--- config.mk ---
export PLATFORM = ihp-sg13g2
export DESIGN_NAME = claw_stepper_driver
export DESIGN_NICKNAME = d
export VERILOG_FILES = /design/src/rtl/claw_stepper_driver.sv
export SDC_FILE = /design/constraint.sdc
export NUM_CORES = 1
export LEC_CHECK = 0
export BUFFER_PORTS_ARGS = -buffer_cell sg13g2_buf_1
export CORE_ASPECT_RATIO = 1.4
export CORE_MARGIN = 30
export CORE_UTILIZATION = 50
export CTS_BUF_LIST = sg13g2_buf_8
export DETAILED_ROUTE_END_ITERATION = 12
export PLACE_DENSITY_LB_ADDON = 0.12
export SLEW_MARGIN = 0
export SYNTH_ARGS = -nofsm -noshare
export SYNTH_HDL_FRONTEND = slang
export SYNTH_SLANG_ARGS = --single-unit
--- constraint.sdc ---
create_clock -name clk -period 2.8 [get_ports clk]
set_input_delay 0.42 -clock clk [delete_from_list [all_inputs] [get_ports clk]]
set_output_delay 0.42 -clock clk [all_outputs]
set_load 0.01 [all_outputs]
--- src/rtl/claw_stepper_driver.sv ---
// Claw stepper driver: takes the up/down/stop claw command and drives a 4-coil
// stepper with the full-step sequence, travel limits and a hold-timeout release.
module claw_stepper_driver #(
    parameter int STEP_DIV    = 2000,
    parameter int MAX_STEPS   = 400,
    parameter int HOLD_CYCLES = 50000,
    parameter int POS_W       = 16
) (
    input  logic             clk,
    input  logic             rst,
    input  logic [1:0]       dir,
    output logic [3:0]       c_motor,
    output logic [POS_W-1:0] pos,
    output logic             at_top,
    output logic             at_bottom,
    output logic             busy,
    output logic             step_pulse
);

    localparam int PRE_W  = $clog2(STEP_DIV);
    localparam int HOLD_W = $clog2(HOLD_CYCLES + 1);

    localparam logic [PRE_W-1:0]  PRE_LAST  = PRE_W'(STEP_DIV - 1);
    localparam logic [HOLD_W-1:0] HOLD_LAST = HOLD_W'(HOLD_CYCLES - 1);
    localparam logic [POS_W-1:0]  POS_MAX   = POS_W'(MAX_STEPS);

    localparam logic [1:0] DIR_UP   = 2'd0;
    localparam logic [1:0] DIR_DOWN = 2'd1;

    typedef enum logic [1:0] {
        S_RELEASED,
        S_HOLD,
        S_MOVE_UP,
        S_MOVE_DOWN
    } state_t;

    state_t            state_q, state_d;
    logic [1:0]        idx_q, idx_d;
    logic [PRE_W-1:0]  pre_q, pre_d;
    logic [HOLD_W-1:0] hold_q, hold_d;
    logic [POS_W-1:0]  pos_q, pos_d;
    logic [3:0]        c_motor_q, c_motor_d;
    logic              step_q, step_d;
    logic              moving_down;

    function automatic logic [3:0] phase_of(input logic [1:0] i);
        case (i)
            2'd0:    phase_of = 4'b1100;
            2'd1:    phase_of = 4'b0110;
            2'd2:    phase_of = 4'b0011;
            default: phase_of = 4'b1001;
        endcase
    endfunction

    always_comb begin
        // NOTE: every signal gets a default first so no path leaves it unassigned (no latch).
        state_d     = state_q;
        idx_d       = idx_q;
        pre_d       = pre_q;
        hold_d      = '0;
        pos_d       = pos_q;
        step_d      = 1'b0;
        moving_down = (state_q == S_MOVE_DOWN);

        case (state_q)
            S_RELEASED, S_HOLD: begin
                // Requests into a limit fall through, so the hold timer keeps running.
                if (dir == DIR_DOWN && pos_q != POS_MAX) begin
                    state_d = S_MOVE_DOWN;
                    pre_d   = '0;
                end else if (dir == DIR_UP && pos_q != '0) begin
                    state_d = S_MOVE_UP;
                    pre_d   = '0;
                end else if (state_q == S_HOLD) begin
                    if (hold_q == HOLD_LAST) state_d = S_RELEASED;
                    else                     hold_d  = hold_q + 1'b1;
                end
            end

            default: begin
                pre_d = pre_q + 1'b1;
                if (pre_q == PRE_LAST) begin
                    pre_d  = '0;
                    step_d = 1'b1;
                    if (moving_down) begin
                        idx_d = idx_q + 2'd1;
                        pos_d = pos_q + 1'b1;
                    end else begin
                        idx_d = idx_q - 2'd1;
                        pos_d = pos_q - 1'b1;
                    end
                end
                // Direction decision uses the post-step position.
                if (dir == DIR_DOWN) begin
                    if (pos_d == POS_MAX) begin
                        state_d = S_HOLD;
                    end else begin
                        state_d = S_MOVE_DOWN;
                        if (!moving_down) pre_d = '0;
                    end
                end else if (dir == DIR_UP) begin
                    if (pos_d == '0) begin
                        state_d = S_HOLD;
                    end else begin
                        state_d = S_MOVE_UP;
                        if (moving_down) pre_d = '0;
                    end
                end else begin
                    state_d = S_HOLD;
                end
            end
        endcase

        c_motor_d = (state_d == S_RELEASED) ? 4'b0000 : phase_of(idx_d);
    end

    always_ff @(posedge clk or posedge rst) begin
        if (rst) begin
            state_q   <= S_RELEASED;
            idx_q     <= '0;
            pre_q     <= '0;
            hold_q    <= '0;
            pos_q     <= '0;
            c_motor_q <= 4'b0000;
            step_q    <= 1'b0;
        end else begin
            // NOTE: non-blocking assignments so every flop samples pre-edge values.
            state_q   <= state_d;
            idx_q     <= idx_d;
            pre_q     <= pre_d;
            hold_q    <= hold_d;
            pos_q     <= pos_d;
            c_motor_q <= c_motor_d;
            step_q    <= step_d;
        end
    end

    assign c_motor    = c_motor_q;
    assign pos        = pos_q;
    assign step_pulse = step_q;
    assign at_top     = (pos_q == '0);
    assign at_bottom  = (pos_q == POS_MAX);
    assign busy       = (state_q == S_MOVE_UP) || (state_q == S_MOVE_DOWN);

endmodule

* Word-level counts from Yosys, hierarchy flattened
Index checks and enable logic that the tools add are counted.
Storage, ports and cells: input bits 4, word-level logic and storage cells 70, register bits 52, output and inout bits 24
Cells by class: reductions and logical operators 11, equal/unequal tests 12, $add $sub $neg 6, muxes and demuxes 34
Operator list (number):
- $mux W16 | 8
- $mux W11 | 10
- $add A16 B1 Y16 const B | 2
- $eq A16 B9 Y1 const B | 2
- $logic_not A16 Y1 | 2
- $mux W2 | 12
- $eq A16 B16 Y1 const B | 1
- $ne A16 B9 Y1 const B | 1
- $reduce_bool A16 Y1 | 1
- $sub A16 B1 Y16 const B | 1
- $pmux W4 S3 | 1
- $add A11 B1 Y11 const B | 1
- $eq A11 B11 Y1 const B | 1
- $logic_not A2 Y1 | 4
- $eq A2 B1 Y1 const B | 3
- $eq A2 B2 Y1 const B | 3
- $mux W4 | 1
- $ne A3 B3 Y1 const B | 1
- $add A2 B1 Y2 const B | 1
- $logic_and A1 B1 Y1 | 2
- $mux W1 | 2
- $reduce_or A2 Y1 | 1
- $sub A2 B1 Y2 const B | 1
- $logic_or A1 B1 Y1 | 1

* Depth between registers and ports, before layout
Gate-level depths: netlist (run 1).
depth after elaboration 11, depth in mapped cells 15, depth with buffers taken out 10

* Worst setup path after synthesis (run 1)
No wires, ideal clock.
path kind register -> register, start point register pos_q[5] (netlist: pos[5]), end point register pre_q[2], stages on the path, launching flop included 14, buffers on the path 3, library setup time 0.127 ns, slack 0.860 ns, required time 2.673 ns, period minus slack after synthesis 1.940 ns, arrival time 1.812 ns, cells stage by stage dfrbpq_1 > buf_8 > nor4_1 > nand4_1 > and3_1 > or4_1 > a221oi_1 > a21o_1 > nand4_1 > o21ai_1 > buf_4 > buf_8 > nand4_1 > o21ai_1
Between the ends: longest elaborated chain between the ends 9, elaborated cells on any way between the ends 18, those cells by class add/sub: 2; eq/ne: 3; mux: 9; reduce/logical: 4
RTL lines:
- from (decl) | line 41 | logic [POS_W-1:0] pos_q, pos_d;
- from (signal assigned) | line 132 | pos_q <= pos_d;
- $sub A16 B1 Y16 or $add A16 B1 Y16 (tied branches) | line 90, 87
- $mux W16 | line 85 | if (moving_down) begin
- $mux W16 | line 82 | if (pre_q == PRE_LAST) begin
- $mux W16 | line 65 | case (state_q)
- $logic_not A16 Y1 | line 102 | if (pos_d == '0) begin
- $mux W11 | line 102
- $mux W11 | line 101 | end else if (dir == DIR_UP) begin
- $mux W11 | line 94 | if (dir == DIR_DOWN) begin
- $mux W11 | line 65
- to (signal assigned) | line 130 | pre_q <= pre_d;
- to (decl) | line 39 | logic [PRE_W-1:0] pre_q, pre_d;
Parallel ways exist; a longest one is shown, timed or not. The select of a mux whose other input is x is not followed. A chain may end at the register's enable or synchronous reset.

* Worst setup path in the final report (run 1)
start point register pre_q[0], end point register pre_q[2]
Between the ends: longest elaborated chain between the ends 8, elaborated cells on any way between the ends 14, those cells by class add/sub: 1; eq/ne: 2; mux: 10; reduce/logical: 1
RTL lines (line):
- parallel branches: the longest is 6 deep, another holds $add A11 B1 Y11
- $mux W11 * | 94
- $mux W11 * | 65
Mark *: on every way between the ends. The select of a mux whose other input is x is not followed.

==> impl_metrics.json, run 1 <==
{
  "port-buffer-count": 27,
  "holdWs_ps": 287,
  "worstPathRequired_ps": 2850,
  "synth-seq-area-share_pct": 40.6,
  "crit_fanout": 8,
  "clkSlewWorstSetupHoldPaths_ps": 30,
  "rsz0062_at_grt": "no",
  "critPathCaptureType": "register",
  "fmaxAchievable_ghz": 0.397,
  "drv_fanout": 0,
  "die-area_sq_um": 29800,
  "hp-class": "reg -> reg",
  "finalSetupTns_ps": 0,
  "synth_area_per_cell_sq_um": 14.6,
  "startpoint_type": "register",
  "grt_pass1_vias": 3099,
  "area_growth_pct": 6.02,
  "core_sq_um": 12100,
  "fin_crit_sh_pct": 89.9,
  "ys.warnings.count": 1,
  "hpwl_um": 9570,
  "finalClockSkew_ps": 5.40,
  "outcome": "complete, no violations",
  "cts-root-buf": "buf_8",
  "grt_use_total_pct": 5.75,
  "drc_errors": 0,
  "syn_nets": 434,
  "finalMaxSlewViolations": 0,
  "final_cell_mix": "61 x buf_1, 52 x dfrbpq_1, 45 x nor2_1",
  "cts_buffer_depth": 2,
  "setup_viol_count_final": 0,
  "grt_pass1_wl_um": 19700,
  "hold_viol": 0,
  "synth_cell_types": 30,
  "drive_above_1_share_pct": 2.12,
  "dr_total_vias": 3156,
  "final_common_cell": "buf_1",
  "cts_made_buffers": 9,
  "die_h_um": 193,
  "grt_overflow": 0,
  "synth-seq-cells": 52,
  "pwr_density_cell_nw_per_um2": 303,
  "maxSlewHeadroom_pct": 80.1,
  "die_w_um": 155,
  "antenna_found_initial": 0,
  "firstDrtPassIters": 4,
  "num_tap_cells": 0,
  "rows": 34,
  "critical_path_class": "reg -> reg",
  "pin_count": 28,
  "postCtsSetupRepairBufs": 0,
  "peakVddDrop_mv": 3.04,
  "h-tree-depth": 3,
  "cts_tree": "done",
  "drt-total-wl_um": 12300,
  "drt-initial-drc-count": 171,
  "cts_sinks": 52,
  "ant_nets": 0,
  "insertion_delay_ps": 180,
  "place_congestion": 0.528,
  "viasPerCell": 6.69,
  "tightestPinTransition_ps": 499,
  "synth_area_sq_um": 6270,
  "diodes": 0,
  "postCtsHoldBufs": 0,
  "cts_resized": 0,
  "initial_core_util_pct": 51.9,
  "syn-instance-count": 430,
  "p_leak_uw": 0.364,
  "cap_violations": 0,
  "grt_max_degree": 9,
  "fin_nets": 474,
  "min_period_ps": 2520,
  "arrival_ps": 2560,
  "wl_per_cell_um": 26.1
}
synth_stat cells:
library cell  count  area [sq um]
a21o_1            6          76.2
a21oi_1          23           209
a221oi_1          5          72.6
a22oi_1           4          43.4
and2_1           20           181
and3_1            5          63.5
and4_1            7           102
buf_1            20           145
buf_2             7          63.5
buf_4             3          43.5
buf_8             2          47.2
dfrbpq_1         52          2550
inv_1            23           125
mux2_1            7           127
nand2_1          36           261
nand2b_1          6          54.4
nand3_1          22           200
nand3b_1          4          50.8
nand4_1          14           152
nor2_1           45           327
nor2b_1           5          45.4
nor3_1           14           127
nor4_1           14           152
nor4_2            1          21.8
o21ai_1          30           272
or2_1             6          54.4
or3_1             2          25.4
or4_1             6          87.1
xnor2_1          30           435
xor2_1           11           160
final timing paths:
path	from	endpoint	slack, ps	cells after the start
max	pre_q[0]	pre_q[2]	280	11
min	pos[10]	pos[10]	290	1
max reg2reg	pre_q[0]	pre_q[2]	280	11
min reg2reg	pos[10]	pos[10]	290	1
max in group asynchronous	rst	pos[4]	1700	4
min in group asynchronous	rst	idx_q[1]	550	2
worst max-delay path, stage by stage, from the launching register on:
cell and delay, ps:
dfrbpq_1 240, nand4_1 240, nor4_2 370, o21ai_1 230
or4_1 270, a221oi_1 190, a21o_1 120, nand4_1 110
o21ai_1 200, buf_1 210, nand4_1 150, o21ai_1 50
routing by layer:
layer | global-route usage, % | wire, um
Metal5 | 0 | 4
Metal3 | 8.55 | 5230
Metal2 | 15.1 | 6400
Metal4 | 0.154 | 693
registers in the layout, summed over array words and instances (netlist names):
name / count
state_q: 2
pre_q: 11
idx_q: 2
hold_q: 16
step_pulse: 1
pos: 16
c_motor: 4
per-stage QoR:
step / setup slack (ps) / std cells / total power (uW) / instance area, sq um / util (%)
2_1_floorplan: 860 / 430 / 1500 / 6270 / -
3_3_place_gp: 293 / 459 / 1580 / 6420 / 53.1
3_5_place_dp: 309 / 459 / 1580 / 6420 / 53.1
4_1_cts: 264 / 472 / 2020 / 6650 / 55.0
5_1_grt: 49.1 / 472 / 2100 / 6650 / 55.0
6_report: 284 / 472 / 2010 / 6650 / 55.0
power by group:
group / switching [uW] / internal, uW
clock network: 187 / 241
logic: 279 / 164
registers: 43.0 / 1100
layout make-up:
| type | count | area [sq um] |
|---|---|---|
| multi-input cells | 323 | 3300 |
| fillers | 702 | 5440 |
| clock buffers | 9 | 212 |
| repair buffers | 61 | 443 |
| clock inverters | 4 | 21.8 |
| inverters | 23 | 125 |
| flip-flops and latches | 52 | 2550 |
logic make-up (layout without fill, tap and decap cells):
| group | count (synthesis) | after routing | share of synthesized area, % |
|---|---|---|---|
| AND/OR/NAND/NOR | 207 | 207 | 30.4 |
| AO/OA/AOI/OAI | 68 | 68 | 10.7 |
| buffers and inverters | 55 | 97 | 6.77 |
| flip-flops | 52 | 52 | 40.6 |
| XOR/XNOR | 41 | 41 | 9.49 |
| multiplexers | 7 | 7 | 2.02 |
Power figures use the tool's default switching activity.
==> run 2, diff against run 1 <==
--- a/config.mk
+++ b/config.mk
@@ -5,7 +5,7 @@
 export SDC_FILE = /design/constraint.sdc
 export NUM_CORES = 1
 export LEC_CHECK = 0
-export BUFFER_PORTS_ARGS = -buffer_cell sg13g2_buf_1
+export BUFFER_PORTS_ARGS = -buffer_cell sg13g2_buf_4
 export CORE_ASPECT_RATIO = 1.4
 export CORE_MARGIN = 30
 export CORE_UTILIZATION = 50
==> run 2 against run 1 <==
  * Sequential power about the same
  * Utilization rose by 1.8 points
  * Die area did not move
  * Sequential share of layout area shrank 1.2 points
  * Clock skew hardly changed
  * Combinational power rose by 2%
  * Worst hold slack better by 9.4 ps
  * Count of clock-buffer cells in the layout unchanged
  * Sequential cell count did not move
  * Routed wire length increased by 1.6%
  * Non-clock buffer count increased by 2
  * Critical path type unchanged
  * Critical endpoint is now pre_q[10]
==> impl_metrics.json, run 2 (synthesis results as in run 1) <==
{
  "outcome": "complete, no violations",
  "r2r_start": "pos[0]",
  "utilization_pct": 56.8,
  "min_path_cells": 1,
  "r2r_slack_ps": 300,
  "tightestPinTransition_ps": 398,
  "drt-total-wl_um": 12500,
  "cts-root-buf": "buf_8",
  "fmaxAchievable_ghz": 0.399,
  "finalMaxSlewViolations": 0,
  "setup_viol_count_final": 0,
  "ant_nets": 0,
  "dr_total_vias": 3156,
  "grt_max_degree": 9,
  "cts_resized": 0,
  "insertion_delay_ps": 180,
  "holdWs_ps": 296,
  "critical_path_class": "reg -> reg",
  "diodes": 0,
  "grt_pass1_vias": 3070,
  "firstDrtPassIters": 4,
  "postCtsSetupRepairBufs": 0,
  "die-area_sq_um": 29800,
  "finalSetupTns_ps": 0,
  "rsz0062_at_grt": "no",
  "core_sq_um": 12100,
  "final_common_cell": "dfrbpq_1",
  "hp-class": "reg -> reg",
  "r2r_end": "pre_q[10]",
  "cap_violations": 0,
  "finalClockSkew_ps": 5.44,
  "startpoint_type": "register",
  "rows": 34,
  "min_period_ps": 2500,
  "fin_total_pwr_uw": 2020,
  "antenna_found_initial": 0,
  "min_to": "hold_q[0]",
  "final_cell_mix": "52 x dfrbpq_1, 45 x nor2_1, 36 x nand2_1",
  "area_growth_pct": 9.46,
  "peakVddDrop_mv": 2.14,
  "drt-initial-drc-count": 151,
  "fin_crit_sh_pct": 89.4,
  "grt_use_total_pct": 5.89,
  "hpwl_um": 9650,
  "grt_pass1_wl_um": 19900,
  "h-tree-depth": 3,
  "worstPathRequired_ps": 2860,
  "maxSlewHeadroom_pct": 84.1,
  "port-buffer-count": 27,
  "viasPerCell": 6.66,
  "wl_per_cell_um": 26.4,
  "cts_made_buffers": 9,
  "drive_above_1_share_pct": 8.44,
  "cts_sinks": 52,
  "place_congestion": 0.532,
  "pin_count": 28,
  "postCtsHoldBufs": 0,
  "num_tap_cells": 0,
  "hold_viol": 0,
  "drc_errors": 0,
  "die_w_um": 155,
  "pwr_density_cell_nw_per_um2": 295,
  "initial_core_util_pct": 51.9,
  "crit_fanout": 8,
  "cts_tree": "done",
  "critPathCaptureType": "register",
  "hp-start": "hold_q[0]",
  "fin_nets": 476,
  "arrival_ps": 2560,
  "die_h_um": 193,
  "r2r.worst_path.cells": 11,
  "drv_fanout": 0,
  "clkSlewWorstSetupHoldPaths_ps": 30,
  "cts_buffer_depth": 2,
  "grt_overflow": 0,
  "p_leak_uw": 0.362
}
==> run 2: changes by cell type in the layout (fill, tap and decap cells not counted) <==
cell   before  now
buf_1      61   33
buf_2       0    3
buf_4       0   27
==> run 2: how the worst max path moves through the flow <==
stage	end	start	cells past startpoint
CTS	pre_q[4]	pos[2]	12
detailed placement	pre_q[4]	pos[2]	12
global placement	pre_q[10]	pos[2]	12
global route	pre_q[4]	pos[2]	12
finish	pre_q[10]	pos[0]	11
floorplan	pre_q[2]	pos[5]	13
==> run 2: critical path: stages (launching register included) <==
cell      delay [ps]
dfrbpq_1         280
nand3_1          290
nor2_1           190
o21ai_1          250
nor2_1           140
mux2_1           220
mux2_1           160
nand4_1          100
o21ai_1          340
buf_2            220
nand4_1          130
nand3_1           70
==> run 2: power by group <==
group	switching (uW)	total [uW]	internal, uW
registers	42.3	1140	1100
clock network	190	432	241
logic	276	453	177
total	509	2020	1510
==> run 2: cell type report <==
type	instances	area, sq um
Fill cell	662	5230
Sequential cell	52	2550
Multi-Input combinational cell	323	3300
Clock inverter	4	21.8
Inverter	23	125
Clock buffer	9	212
Timing Repair Buffer	63	659
==> run 2: metrics by stage <==
step | worst slack [ps] | area [sq um] | instances
after detailed placement | 307 | 6630 | 461
after CTS | 290 | 6870 | 474
after global placement | 324 | 6630 | 461
final | 297 | 6870 | 474
after global routing | 0.494 | 6870 | 474
after floorplan | 860 | 6270 | 430
==> run 2: layer usage <==
layer / wire length (um) / vias to the layer above / global-route usage [%]
Metal5: 35 / - / 0
Metal4: 555 / 2 / 0.169
Metal3: 5230 / 99 / 8.52
Metal2: 6710 / 1452 / 15.8
Metal1: - / 1603 / -
==> run 3, diff against run 2 <==
==> constraint.sdc (replaced) <==
create_clock -name clk -period 2.32 [get_ports clk]
set_input_delay 0.348 -clock clk [delete_from_list [all_inputs] [get_ports clk]]
set_output_delay 0.348 -clock clk [all_outputs]
set_load 0.01 [all_outputs]
==> run 3 against run 2 <==
  * Count of clock-buffer cells in the layout unchanged
  * Via count increased by 3.5%
  * Combinational power increased by 35%
  * Cell count increased by 5.9%
  * First-iteration DRC count decreased by 15%
  * Global-route usage about the same
  * Total power increased by 24%
  * Critical path depth increased by 2
==> impl_metrics.json, run 3 (synthesis results as in run 1) <==
{
  "ant_nets": 0,
  "outcome": "complete, no violations",
  "cp_num_buf_inv": 3,
  "min_path_cells": 1,
  "num_tap_cells": 0,
  "hpwl_um": 10100,
  "critPathCaptureType": "register",
  "pin_count": 28,
  "cts-root-buf": "buf_8",
  "initial_core_util_pct": 51.9,
  "min_to": "hold_q[0]",
  "area_growth_pct": 13.5,
  "fin_nets": 504,
  "maxSlewHeadroom_pct": 83.9,
  "h-tree-depth": 3,
  "worstPathRequired_ps": 2360,
  "r2r_end": "pre_q[6]",
  "fin_cells": 502,
  "grt_overflow": 0,
  "diodes": 0,
  "drt-total-wl_um": 12700,
  "dpl-instance-area_sq_um": 6860,
  "hp-class": "reg -> reg",
  "slowest_delay_ps": 250,
  "top_usage_layer": "Metal2",
  "drc_errors": 0,
  "rsz0062_at_grt": "no",
  "grt_pass1_wl_um": 20200,
  "grt_pass1_vias": 3203,
  "setup_ws_ps": 145,
  "r2r.worst_path.cells": 13,
  "drv_fanout": 0,
  "drive_above_1_share_pct": 9.16,
  "crit_family": "simple AND/OR/NAND/NOR gates",
  "metal3_usage_pct": 8.58,
  "fillCellCount": 695,
  "die_w_um": 155,
  "critical_path_class": "reg -> reg",
  "finalSetupTns_ps": 0,
  "tightestPinTransition_ps": 403,
  "seqCellArea_sq_um": 2550,
  "wl_per_cell_um": 25.2,
  "rows": 34,
  "final_cell_area_sq_um": 7120,
  "cts_made_buffers": 9,
  "place_congestion": 0.495,
  "path_cells": "buf_2, and2_1, nor3_1, o21ai_1, or4_1, a221oi_1, a21o_1, nand4_1, o21ai_1, buf_2, buf_2, a21oi_1, o21ai_1",
  "cts_tree": "done",
  "dp_cells": 487,
  "peakVddDrop_mv": 6.06,
  "antenna_found_initial": 0,
  "finalMaxSlewViolations": 0,
  "startpoint_type": "register",
  "hold_viol": 0,
  "pwr_density_cell_nw_per_um2": 352,
  "r2r_slack_ps": 150,
  "min_period_ps": 2170,
  "die_h_um": 193,
  "cap_violations": 0,
  "grt_max_degree": 9,
  "final_cell_mix": "56 x buf_1, 52 x dfrbpq_1, 45 x nor2_1",
  "cts_sinks": 52,
  "clkSlewWorstSetupHoldPaths_ps": 40,
  "cp_slowest_cell": "or4_1",
  "port-buffer-count": 27,
  "finalClockSkew_ps": 6.55,
  "dr_total_vias": 3265,
  "die-area_sq_um": 29800,
  "grt.metal2_usage_pct": 15.5,
  "p_leak_uw": 0.341,
  "pre_cts_ws_ps": 83.6,
  "cts_buffer_depth": 2,
  "insertion_delay_ps": 170,
  "firstDrtPassIters": 4,
  "final_common_cell": "buf_1",
  "fin_crit_sh_pct": 93.7,
  "viasPerCell": 6.50,
  "r2r_start": "state_q[1]",
  "core_sq_um": 12100,
  "multi_input_area_sq_um": 3310,
  "arrival_ps": 2220,
  "grt_use_total_pct": 5.84,
  "crit_fanout": 7,
  "grt_use_metal4_pct": 0.123,
  "hp-start": "hold_q[0]",
  "setup_viol_count_final": 0,
  "fmaxAchievable_ghz": 0.460,
  "drt-initial-drc-count": 128
}
-- run 3: area by class of cell --
class / instances / area share (%)
Multi-Input combinational cell: 323 / 46.5
Sequential cell: 52 / 35.8
Timing Repair Buffer: 91 / 12.6
Clock buffer: 9 / 2.98
Clock inverter: 4 / 0.306
Inverter: 23 / 1.76
-- run 3: worst reg2reg max path: cells and delay by family (launching register included) --
family	cells	stage delay, ps
flip-flops	1	220
buffers and inverters	3	370
AO/OA/AOI/OAI	6	710
AND/OR/NAND/NOR	4	740
-- run 3: how the worst max path moves through the flow --
stage | slack (ps) | endpoint | cells past startpoint | startpoint
finish | 150 | pre_q[6] | 13 | state_q[1]
global route | 30 | pre_q[6] | 14 | pre_q[0]
CTS | 40 | pre_q[6] | 13 | pre_q[0]
detailed placement | 80 | pre_q[6] | 13 | pre_q[0]
global placement | 130 | pre_q[4] | 13 | state_q[0]
floorplan | 380 | pre_q[2] | 13 | pos[5]
-- run 3: metal layers --
metal   share of wire (%)  wire, um
Metal2                 53      6680
Metal3                 42      5270
Metal4                5.5       702
Metal5                  0         0
-- run 3: metrics by stage --
stage / util, % / hold WS [ps] / power, uW
after global routing: 58.9 / 310 / 2610
after floorplan: - / 270 / 1810
after CTS: 58.6 / 299 / 2510
after global placement: 56.7 / 284 / 1990
after detailed placement: 56.7 / 291 / 1990
final: 58.9 / 298 / 2510
-- run 3: timing repair --
item / in CTS / in global routing
setup endpoints to repair: 0 / 11
resized for setup: 0 / 1
setup buffers: 0 / 2
hold buffers: 0 / 0
hold endpoints to repair: 0 / 0
-- run 3: power breakdown --
group          switching [uW]  total (uW)  internal [uW]
combinational             346         612            266
clock                     226         518            291
sequential               52.5        1380           1320
